==> src/rtl/reg_file.sv <==
// Eight-entry (DEPTH-configurable) synchronous register file: single write port, registered read.
// Optional macro REG_FILE_BYPASS_EN makes a same-address write+read return the new data.
module reg_file #(
    parameter int DATA_W = 8,
    parameter int ADDR_W = 3,
    parameter int DEPTH  = 8
) (
    input  logic              CLK,
    input  logic              RST_N,
    input  logic              WEN,
    input  logic              OEN,
    input  logic [ADDR_W-1:0] ADDR,
    input  logic [DATA_W-1:0] DIN,
    output logic [DATA_W-1:0] DOUT
);

    logic [DATA_W-1:0] REGS [DEPTH];
    logic [DATA_W-1:0] dout_q;
    logic [DATA_W-1:0] dout_d;
    logic [DATA_W-1:0] rd_data;
    logic              in_range;

    // Decode by comparison so DEPTH < 2**ADDR_W never indexes past the array.
    always_comb begin
        rd_data  = '0;
        in_range = 1'b0;
        for (int i = 0; i < DEPTH; i++) begin
            if (ADDR == ADDR_W'(i)) begin
                rd_data  = REGS[i];
                in_range = 1'b1;
            end
        end
    end

    always_comb begin
        dout_d = dout_q;
        if (OEN) begin
`ifdef REG_FILE_BYPASS_EN
            if (WEN && in_range) begin
                dout_d = DIN;
            end else begin
                dout_d = rd_data;
            end
`else
            dout_d = rd_data;
`endif
        end
    end

    always_ff @(posedge CLK) begin
        if (!RST_N) begin
            dout_q <= '0;
            for (int i = 0; i < DEPTH; i++) begin
                REGS[i] <= '0;
            end
        end else begin
            dout_q <= dout_d;
            for (int i = 0; i < DEPTH; i++) begin
                if (WEN && (ADDR == ADDR_W'(i))) begin
                    REGS[i] <= DIN;
                end
            end
        end
    end

    assign DOUT = dout_q;

endmodule

==> config.mk <==
export PLATFORM = ihp-sg13g2
export DESIGN_NAME = reg_file
export DESIGN_NICKNAME = d
export VERILOG_FILES = /design/src/rtl/reg_file.sv
export SDC_FILE = /design/constraint.sdc
export NUM_CORES = 1
export LEC_CHECK = 0
export BUFFER_PORTS_ARGS = -buffer_cell sg13g2_buf_2
export CAP_MARGIN = 20
export CELL_PAD_IN_SITES_DETAIL_PLACEMENT = 0
export CELL_PAD_IN_SITES_GLOBAL_PLACEMENT = 1
export CORE_MARGIN = 20
export CORE_UTILIZATION = 49
export CTS_BUF_LIST = sg13g2_buf_16
export CTS_CLUSTER_DIAMETER = 40
export DETAILED_ROUTE_END_ITERATION = 10
export PLACE_DENSITY_LB_ADDON = 0.1
export REMOVE_ABC_BUFFERS = 1
export SYNTH_ARGS = -nofsm -noshare
export SYNTH_HDL_FRONTEND = slang
export SYNTH_SLANG_ARGS = --single-unit
==> constraint.sdc <==
create_clock -name CLK -period 1.3 [get_ports CLK]
set_input_delay 0.26 -clock CLK [delete_from_list [all_inputs] [get_ports CLK]]
set_output_delay 0.26 -clock CLK [all_outputs]
set_load 0.05 [all_outputs]
* Yosys cells after proc, flatten, opt, wreduce, memory -nomap -nowiden *
Memory sizes are Yosys's and may differ from the RTL's.
Index checks and enable logic that the tools add are counted.
W data, S select, Z words.

word-level totals
  register bits after elaboration = 8
  latch bits = 0
  bits in writable memories = 64
  ROM bits = 0
  memories kept = 1

memory list
  name  words  width  read ports  clocked after Yosys merged registers in  wr ports  RTL line  RTL
  REGS  8      8      8           0                                        8         17        logic [DATA_W-1:0] REGS [DEPTH];

cells by class
  add/subtract/negate cells = 0
  multiply operators = 0
  div/mod/pow operators = 0
  order comparisons = 0
  eq/ne operators = 7
  shifts and indexed selects = 0
  mux-type cells = 41
  bitwise operators = 8
  reductions and logical operators = 9

operator list
  operator              number
  $mux W8               16
  $mux W1               25
  $eq A3 B3 Y1 const B  4
  $logic_and A1 B1 Y1   8
  $or A1 B1 Y1          8
  $eq A3 B2 Y1 const B  2
  $eq A3 B1 Y1 const B  1
  $logic_not A3 Y1      1

* Logic depth before layout (Yosys ltp) *
Gate-level depths: netlist (run 1).

  depth after elaboration = 9
  depth in mapped cells = 7
  gate-level depth less buffers = 4

* Worst setup path before layout (run 1) *
No wires, ideal clock.

  path type = input to register
  start = input port ADDR[2]
  end = memory REGS[2][5], in the netlist REGS[0][21]
  arrival time = 0.902 ns
  required time = 1.173 ns
  slack = 0.270 ns
  stages = 7
  path buffers = 3
  path through = buf_8 > nand3b_1 > buf_4 > nor3_2 > buf_8 > nand2_2 > o21ai_1

RTL lines
  item             RTL line  RTL
  start, declared  12        input logic [ADDR_W-1:0] ADDR,
  end, declared    17

* Final worst setup path (run 1) *
  start = input port ADDR[2]
  end = register dout_q[5], in the netlist DOUT[5]

between the ends
  cells in the longest elaborated chain, start to end = 9
  elaborated cells on any way between the ends = 16

RTL lines
  item                  RTL line  RTL
  $logic_not A3 Y1      28        if (ADDR == ADDR_W'(i)) begin
  $mux W8 (7 in a row)  28
  $mux W8 (*)           28
  end signal, assigned  57        dout_q <= dout_d;
  end, declared         18        logic [DATA_W-1:0] dout_q;

Every way passes the cells marked *; elsewhere a longest branch is shown, timed or not.
A chain may end at the register's enable or synchronous reset.

==> results of run 1 <==
[sequential cells by signal (all words and copies together) (netlist names)]
name	count
REGS	64
DOUT	8
[synth_stat cells]
library cell  count
mux2_1           26
dfrbpq_1         72
buf_4             4
inv_2             1
and3_1            1
nand3b_1          1
and2_1           22
nand2_2           2
nand3_1           6
a21oi_1          12
nor3_2            3
o21ai_1          59
nor2b_1           3
nor2_2            1
mux4_1            7
buf_1             9
and4_1            1
nand2b_1          2
a21o_1            2
a221oi_1          6
buf_2             6
a22oi_1           4
inv_1             3
nand2_1          98
buf_8             6
tiehi             1
nor2b_2           5
[per-stage QoR]
stage | util | setup TNS, ns
final | 0.637 | 0
after global routing | 0.637 | 0
after CTS | 0.637 | 0
after detailed placement | 0.575 | -0.813
after global placement | 0.574 | 0
after floorplan | - | 0
[per-layer routing]
metal / track usage / vias up / part of all wire
Metal1: - / 1539 / -
Metal2: 0.196 / 1260 / 0.53
Metal3: 0.107 / 59 / 0.43
Metal4: 0.000952 / 0 / 0.045
Metal5: 0 / - / 0
[path summary, 6_finish.rpt]
check	start	end	slack [ns]	cells after the start
setup / recovery	ADDR[2]	DOUT[5]$_SDFFE_PN0P_	0.19	8
hold / removal	DIN[6]	REGS[0][22]$_SDFFCE_PN0P_	0.26	3
setup reg to reg	REGS[1][21]$_DFFE_PP_	DOUT[5]$_SDFFE_PN0P_	0.57	4
hold reg to reg	REGS[1][2]$_SDFFCE_PN0P_	REGS[1][2]$_SDFFCE_PN0P_	0.29	2
[final cells by class]
type                            instances  area share
Clock buffer                           17      0.0922
Clock inverter                          8     0.00521
Inverter                                4     0.00282
Multi-Input combinational cell        261       0.327
Sequential cell                        72       0.422
Tie cell                               72      0.0625
Timing Repair Buffer                   82      0.0885
[cell families (layout without fill, tap and decap cells)]
family          after synthesis  after routing
flops                        72             72
buf+inv                      29            111
other cells                   1             72
compound gates               83             83
mux                          33             33
simple gates                145            145
[power by group through the flow]
| stage | sequential [mW] | combinational, mW | clock, mW |
|---|---|---|---|
| 5_1_grt | 3.09 | 0.341 | 2.77 |
| 3_3_place_gp | 3.11 | 0.304 | 0 |
| 3_5_place_dp | 3.11 | 0.309 | 0 |
| 4_1_cts | 3.09 | 0.310 | 2.69 |
| 6_report | 3.09 | 0.311 | 2.66 |
| 2_1_floorplan | 3.13 | 0.127 | 0 |
[worst register-to-register path: stages (launching register included)]
cell and delay (ns):
dfrbpq_1 0.17, mux2_1 0.13, a221oi_1 0.14, a21o_1 0.11, a21oi_1 0.06
[timing repair]
action                     4_1_cts  5_1_grt
setup endpoints to repair        0        1
resized for setup                0        1
setup buffers                    0        0
==> impl_metrics.toml, run 1 <==
[run_status]
status = "finished with violations"
violations = "max-fanout violations"

[pwr]
p_total_mw = 6.06
pwr-share-seq = 0.510
switching_share = 0.159
combPwrFrac = 0.051
p_leak_nw = 347
switching_power_uw = 962
vdd_drop_max_uv = 7850
power_density_nw_per_um2 = 725
p_int_mw = 5.10
p_clk_frac = 0.439

[placed_design]
place_hpwl_mm = 9.65
port_buffers = 22
pre_cts_slack_ns = -0.205
dp_cells = 491
dpl_cell_area_um2 = 7550
place.gp.congestion = 0.478

[floorplanning]
dieHeight_um = 156
row_count = 30
die_w_um = 156
initial_core_util = 0.504
n_tap_cell = 0
core_um2 = 13100
io_pins = 23
fp.dieArea_um2 = 24400

[drt]
metal4_length_um = 568
dr.pass1.iters = 4
wl_mm = 12.6
metal2_length_mm = 6.64
vias = 2858
final_antenna_net_count = 0
routedWlPerCell_um = 24.4
wl_metal3_mm = 5.39
drc_errors = 0
via_per_inst = 5.54
initialDrtViolationCount = 112

[min_path]
hp-class = "in2reg"

[cells_and_area]
area_growth_pct = 26.5
fin_area_um2 = 8360
multi_input_area_um2 = 2730
register_area_um2 = 3530
stdcell_count = 516
fin_nets = 525
final_cell_mix = "98 x nand2_1, 72 x dfrbpq_1, 72 x tiehi"
fill_cells = 671
layout-drive-gt1-share = 0.132
insertedDiodeCount = 0
final_common_cell = "nand2_1"

[worst_setup_path]
critical_path_required_ns = 1.39
crit_slowest_cell = "buf_2"
critPathMostFrequentCell = "buf_2"
cp_max_fo = 8
crit_type = "in2reg"
endpoint_kind = "flip-flop"
slowest_delay_ns = 0.18
worstPathArrival_ns = 1.20
cp_top_family = "buffers and inverters"
worstPathCellList = "buf_2 -> buf_8 -> buf_2 -> inv_2 -> buf_1 -> a221oi_1 -> a21o_1 -> a21oi_1"
path_buf_inv = 5
start_kind = "input pin"

[sta]
drv_fanout = 1
slew_violations = 0
hold_violations = 0
period_minus_slack_ns = 1.11
holdWs_ns = 0.261
skew_ns = 0.00230
setup-violations-final = 0
rsz0062_at_grt = "false"
max_freq_mhz = 897
min_period_over_period = 0.858
worst_slack_ns = 0.185
relSlewSlack = 0.898
tightest_slew_ns = 0.256

[clocking]
cts-buffers-inserted = 17
clock_latency_ns = 0.21
cts.sinks = 72
clk_pin_slew_worst_paths_ns = 0.02
cts_root_buf = "buf_16"
cts_tree = "built"
clockBufferDepth = 2
hold_buffers = 0
ctsHtreeMaxLevel = 4

[yosys]
synth_top_cell_area_share = 0.533
yosys.area_share.xor_xnor = 0
synth_cell_types = 27
synthSimpleGateAreaFrac = 0.181
synth-seq-cells = 72
yosys.area.top_type = "dfrbpq_1"
synth_mux_area_frac = 0.112
synth_area_um2 = 6610
synth-compound-area-share = 0.121
ys_top_cells_by_area = "dfrbpq_1 53%, nand2_1 11%, o21ai_1 8.1%"
seq_area_frac_synth = 0.533
synthCells = 363
synth_comb_area_leader = "simple AND/OR/NAND/NOR gates"
ys_warn_count = 1
avgSynthCellArea_um2 = 18.2

[global_routing]
grt_usage = 0.0732
grt_pass1_wl_mm = 19.4
grt_pass1_vias = 2933
overflow = 0
antenna_found_initial = 0
grt_start_max_net_pins = 17

[job]
cap_violations = 0
(Power assumes the default switching activity.)
==> inputs of run 2 (changes only) <==
--- a/config.mk
+++ b/config.mk
@@ -5,12 +5,13 @@
 export SDC_FILE = /design/constraint.sdc
 export NUM_CORES = 1
 export LEC_CHECK = 0
+export ABC_AREA = 1
 export BUFFER_PORTS_ARGS = -buffer_cell sg13g2_buf_2
 export CAP_MARGIN = 20
 export CELL_PAD_IN_SITES_DETAIL_PLACEMENT = 0
 export CELL_PAD_IN_SITES_GLOBAL_PLACEMENT = 1
 export CORE_MARGIN = 20
-export CORE_UTILIZATION = 49
+export CORE_UTILIZATION = 48
 export CTS_BUF_LIST = sg13g2_buf_16
 export CTS_CLUSTER_DIAMETER = 40
 export DETAILED_ROUTE_END_ITERATION = 10
==> run 2 against run 1 <==
Critical endpoint is now DOUT[7]$_SDFFE_PN0P_. Sequential share of layout area grew 2.5 points. Count of clock-buffer cells in the layout is the same. Design area decreased by 5.6%. Area after synthesis shrank 2.9%. Clock power is essentially flat. The run still ends with max-fanout violations unresolved.
==> impl_metrics.toml, run 2 <==
[run_status]
violations = "max-fanout violations"
status = "finished with violations"

[clocking]
clk_pin_slew_worst_paths_ns = 0.02
hold_buffers = 0
cts-buffers-inserted = 17
cts_root_buf = "buf_16"
clock_latency_ns = 0.22
clockBufferDepth = 2
cts_resized = 0
cts.sinks = 72
cts_tree = "built"
ctsHtreeMaxLevel = 4
cts_setup_buffers = 0

[worst_setup_path]
slowest_delay_ns = 0.21
cp_top_family = "buffers and inverters"
worstPathArrival_ns = 1.22
crit_type = "in2reg"
path_buf_inv = 4
worstPathCellList = "buf_2 -> buf_1 -> inv_1 -> nand3_1 -> buf_1 -> nor2b_1 -> nor2_1 -> nand2_1 -> nor3_1 -> nor2_1"
crit_start = "ADDR[1]"
cp_max_fo = 6
reg2reg_from = "REGS[1][16]$_DFFE_PP_"
crit_slowest_cell = "buf_1"
endpoint_kind = "flip-flop"
critical_path_required_ns = 1.39
start_kind = "input pin"

[drt]
dr.pass1.iters = 4
via_per_inst = 5.49
vias = 2945
final_antenna_net_count = 0
drc_errors = 0
wl_mm = 13.0
metal2_length_mm = 6.32
wl_metal3_mm = 6.21
initialDrtViolationCount = 134
routedWlPerCell_um = 24.2
metal4_length_um = 418

[yosys]
ys_top_cells_by_area = "dfrbpq_1 55%, o21ai_1 9.9%, nand2_1 8.3%"
yosys.area.top_type = "dfrbpq_1"
seq_area_frac_synth = 0.550
synth-seq-cells = 72
synthCells = 411
post-synth-top-count-cell = "nand2_1"
synth_cell_types = 20
synth_top_cell_area_share = 0.550
synthFlopType = "dfrbpq_1"
avgSynthCellArea_um2 = 15.6
synth_area_um2 = 6420
ys_warn_count = 1
synthTopCellsByCount = "73 x nand2_1, 72 x dfrbpq_1, 70 x o21ai_1"

[floorplanning]
dieHeight_um = 156
core_um2 = 12600
fp.dieArea_um2 = 24200
n_tap_cell = 0
die_w_um = 156
io_pins = 23
initial_core_util = 0.508
row_count = 29

[cells_and_area]
largest_register_ffs = 64
fin_nets = 545
regMostFlops = "REGS"
area_growth_pct = 23.0
layout-drive-gt1-share = 0.121
final_common_cell = "nand2_1"
final_cell_mix = "73 x nand2_1, 72 x dfrbpq_1, 72 x tiehi"
insertedDiodeCount = 0
fin_area_um2 = 7890
final_core_util = 0.625

[placed_design]
place_hpwl_mm = 9.91
port_buffers = 22
dpl_cell_area_um2 = 7080
pre_cts_slack_ns = -0.0458
place.gp.congestion = 0.466

[sta]
min_period_over_period = 0.867
worst_slack_ns = 0.172
tightest_slew_ns = 0.309
slew_violations = 0
period_minus_slack_ns = 1.13
rsz0062_at_grt = "false"
drv_fanout = 1
hold_violations = 0
setup-violations-final = 0
relSlewSlack = 0.877
max_freq_mhz = 887
skew_ns = 0.00860
holdWs_ns = 0.227

[global_routing]
grt_start_max_net_pins = 17
overflow = 0
grt_usage = 0.0775
grt_pass1_vias = 3087
grt_pass1_wl_mm = 20.2
antenna_found_initial = 0

[pwr]
p_total_mw = 6.09
p_leak_nw = 341
vdd_drop_max_uv = 10900
power_density_nw_per_um2 = 772

[job]
cap_violations = 0

[min_path]
hp-class = "in2reg"
hold_start = "DIN[6]"
-- run 2: cell types whose count changed after synthesis, sizes merged, moves of 11 or more --
cell and delta:
mux2 -26, buf -13, nand3 +30, inv +39
nand2 -24, nor2 +44, nor2b +22, o21ai +11
and2 -22, nor3 +12
-- run 2: worst reg2reg max path, stage delays in order, from the launching register on --
cell and delay, ns:
dfrbpq_1 0.21, nand3_1 0.07, nand2_1 0.05, nor2_1 0.08, nand2_1 0.06, nor2b_1 0.13, nor2b_1 0.05
-- run 2: cell type report --
type	count	area (um^2)
Multi-Input combinational cell	283	2410
Sequential cell	72	3530
Clock inverter	8	43.5
Fill cell	658	4740
Clock buffer	17	771
Tie cell	72	523
Timing Repair Buffer	41	357
Inverter	43	259
-- run 2: logic make-up after synthesis --
group,after synthesis,share of synthesized area
buffers and inverters,55,0.0738
AOI/OAI and AO/OA,81,0.116
DFF,72,0.550
other,1,0.00113
and+or+nand+nor,202,0.260
-- run 2: final timing paths --
| path | slack [ns] | end | depth (start not counted) |
|---|---|---|---|
| setup reg to reg | 0.55 | DOUT[0]$_SDFFE_PN0P_ | 6 |
| hold reg to reg | 0.29 | REGS[1][13]$_SDFFCE_PN0P_ | 2 |
| hold / removal | 0.23 | REGS[1][22]$_DFFE_PP_ | 3 |
| setup / recovery | 0.17 | DOUT[7]$_SDFFE_PN0P_ | 10 |
-- run 2: where the power goes --
| part | switching (mW) | internal [mW] | total (mW) |
|---|---|---|---|
| clock network | 0.768 | 1.90 | 2.67 |
| logic | 0.213 | 0.0821 | 0.296 |
| registers | 0.0227 | 3.10 | 3.13 |
| total | 1.00 | 5.09 | 6.09 |
-- run 2: through the flow --
step | setup TNS, ns | instances
final | 0 | 536
after floorplan | -0.000624 | 470
after detailed placement | -0.0611 | 511
after global placement | -0.0608 | 511
after global routing | 0 | 536
after CTS | 0 | 536
-- run 2: routing by layer --
layer	share of wire	track usage
Metal2	0.49	0.188
Metal3	0.48	0.129
Metal5	0	0
Metal4	0.032	0.000572
==> inputs of run 3 (changes only) <==
==> constraint.sdc (replaced) <==
create_clock -name CLK -period 1.1 [get_ports CLK]
set_input_delay 0.22 -clock CLK [delete_from_list [all_inputs] [get_ports CLK]]
set_output_delay 0.22 -clock CLK [all_outputs]
set_load 0.05 [all_outputs]
==> run 3 against run 2 <==
The flow still finishes with violations (max-fanout violations). Non-clock buffer count increased by 15. Hold slack worse by 0.032 ns. Design area grew 2.2%. Largest power group unchanged. Die area is the same. Register-to-register slack lost 0.24 ns. Power grew 19%. Via count grew 2.6%. Combinational power grew 28%. Wire length is 5.8% higher. Clock skew fell by 0.0032 ns.
==> impl_metrics.toml, run 3 (synthesis gave the netlist of run 2 again) <==
[run_status]
status = "finished with violations"
violations = "max-fanout violations"

[floorplanning]
die_w_um = 156
n_tap_cell = 0
io_pins = 23
initial_core_util = 0.508
fp.dieArea_um2 = 24200
dieHeight_um = 156
core_um2 = 12600
row_count = 29

[worst_setup_path]
cp_max_fo = 6
endpoint_kind = "flip-flop"
start_kind = "input pin"
worstPathArrival_ns = 1.03
critical_path_required_ns = 1.17
crit_type = "in2reg"

[global_routing]
use_metal2 = 0.195
grt_use_metal3 = 0.135
top_usage_layer = "Metal2"
metal4_usage = 0.00210
grt_usage = 0.0812
grt_start_max_net_pins = 17
overflow = 0
grt_pass1_vias = 3121
antenna_found_initial = 0
grt_pass1_wl_mm = 21.0

[sta]
holdWs_ns = 0.194
max_freq_mhz = 1040
tightest_slew_ns = 0.273
setup_tns_ns = 0
setup-violations-final = 0
period_minus_slack_ns = 0.959
relSlewSlack = 0.891
rsz0062_at_grt = "false"
min_period_over_period = 0.871
drv_fanout = 1
hold_violations = 0
worst_slack_ns = 0.141
slew_violations = 0
skew_ns = 0.00536

[clocking]
hold_buffers = 0
cts.sinks = 72
cts_tree = "built"
cts_setup_buffers = 0
cts_resized = 0
ctsHtreeMaxLevel = 4
clock_latency_ns = 0.21
cts-buffers-inserted = 17
clockBufferDepth = 2
cts_root_buf = "buf_16"
clk_pin_slew_worst_paths_ns = 0.03

[pwr]
combPwrFrac = 0.052
power_density_nw_per_um2 = 898
p_int_mw = 6.03
p_leak_nw = 331
p_total_mw = 7.24
switching_power_mw = 1.20
vdd_drop_max_uv = 43600
p_clk_frac = 0.437
pwr-share-seq = 0.511
switching_share = 0.166

[placed_design]
dp_cells = 526
dpl_cell_area_um2 = 7250
place_hpwl_mm = 10.4
place.gp.congestion = 0.465
pre_cts_slack_ns = -0.0798
port_buffers = 22

[cells_and_area]
fin_nets = 560
layout-drive-gt1-share = 0.136
insertedDiodeCount = 0
final_core_util = 0.638
fin_area_um2 = 8060
area_growth_pct = 25.6
fill_cells = 659
largest_register_ffs = 64
regMostFlops = "REGS"
final_common_cell = "nand2_1"
stdcell_count = 551
final_cell_mix = "73 x nand2_1, 72 x dfrbpq_1, 72 x tiehi"

[drt]
initialDrtViolationCount = 171
dr.pass1.iters = 4
final_antenna_net_count = 0
drc_errors = 0
routedWlPerCell_um = 24.9
vias = 3023
via_per_inst = 5.49
wl_mm = 13.7

[job]
cap_violations = 0

[min_path]
hp-class = "in2reg"
[run 3: changes by cell type in the layout (fill, tap and decap cells not counted), sizes merged]
cell  delta
buf     +15
[run 3: power by group through the flow]
| stage | combinational (mW) | sequential (mW) | clock (mW) |
|---|---|---|---|
| finish | 0.378 | 3.70 | 3.16 |
| global route | 0.418 | 3.70 | 3.30 |
| CTS | 0.372 | 3.70 | 3.19 |
| detailed placement | 0.369 | 3.72 | 0 |
| global placement | 0.367 | 3.72 | 0 |
| floorplan | 0.176 | 3.74 | 0 |
[run 3: path summary, 6_finish.rpt]
| check | cells past startpoint | to | from | slack [ns] |
|---|---|---|---|---|
| setup reg to reg | 5 | DOUT[0]$_SDFFE_PN0P_ | REGS[1][24]$_DFFE_PP_ | 0.31 |
| setup / recovery | 8 | REGS[1][22]$_DFFE_PP_ | ADDR[0] | 0.14 |
| hold reg to reg | 2 | REGS[0][13]$_SDFFCE_PN0P_ | REGS[0][13]$_SDFFCE_PN0P_ | 0.29 |
| hold / removal | 3 | REGS[1][26]$_DFFE_PP_ | DIN[2] | 0.19 |
[run 3: layout make-up]
cell class | count | area [um^2] | area share
inverters | 43 | 259 | 0.0322
flip-flops and latches | 72 | 3530 | 0.438
repair buffers | 56 | 528 | 0.0655
clock buffers | 17 | 771 | 0.0957
multi-input cells | 283 | 2410 | 0.299
tie cells | 72 | 523 | 0.0648
clock inverters | 8 | 43.5 | 0.00540
[run 3: per-layer routing]
layer	share of wire	routed length, um
Metal2	0.49	6700
Metal3	0.47	6390
Metal4	0.043	586
Metal5	0.0016	22
[run 3: worst max-delay path: stages]
cell	delay [ns]
buf_2	0.11
inv_8	0.04
nand3_1	0.11
o21ai_1	0.12
buf_2	0.12
buf_2	0.12
nand3_1	0.12
o21ai_1	0.08
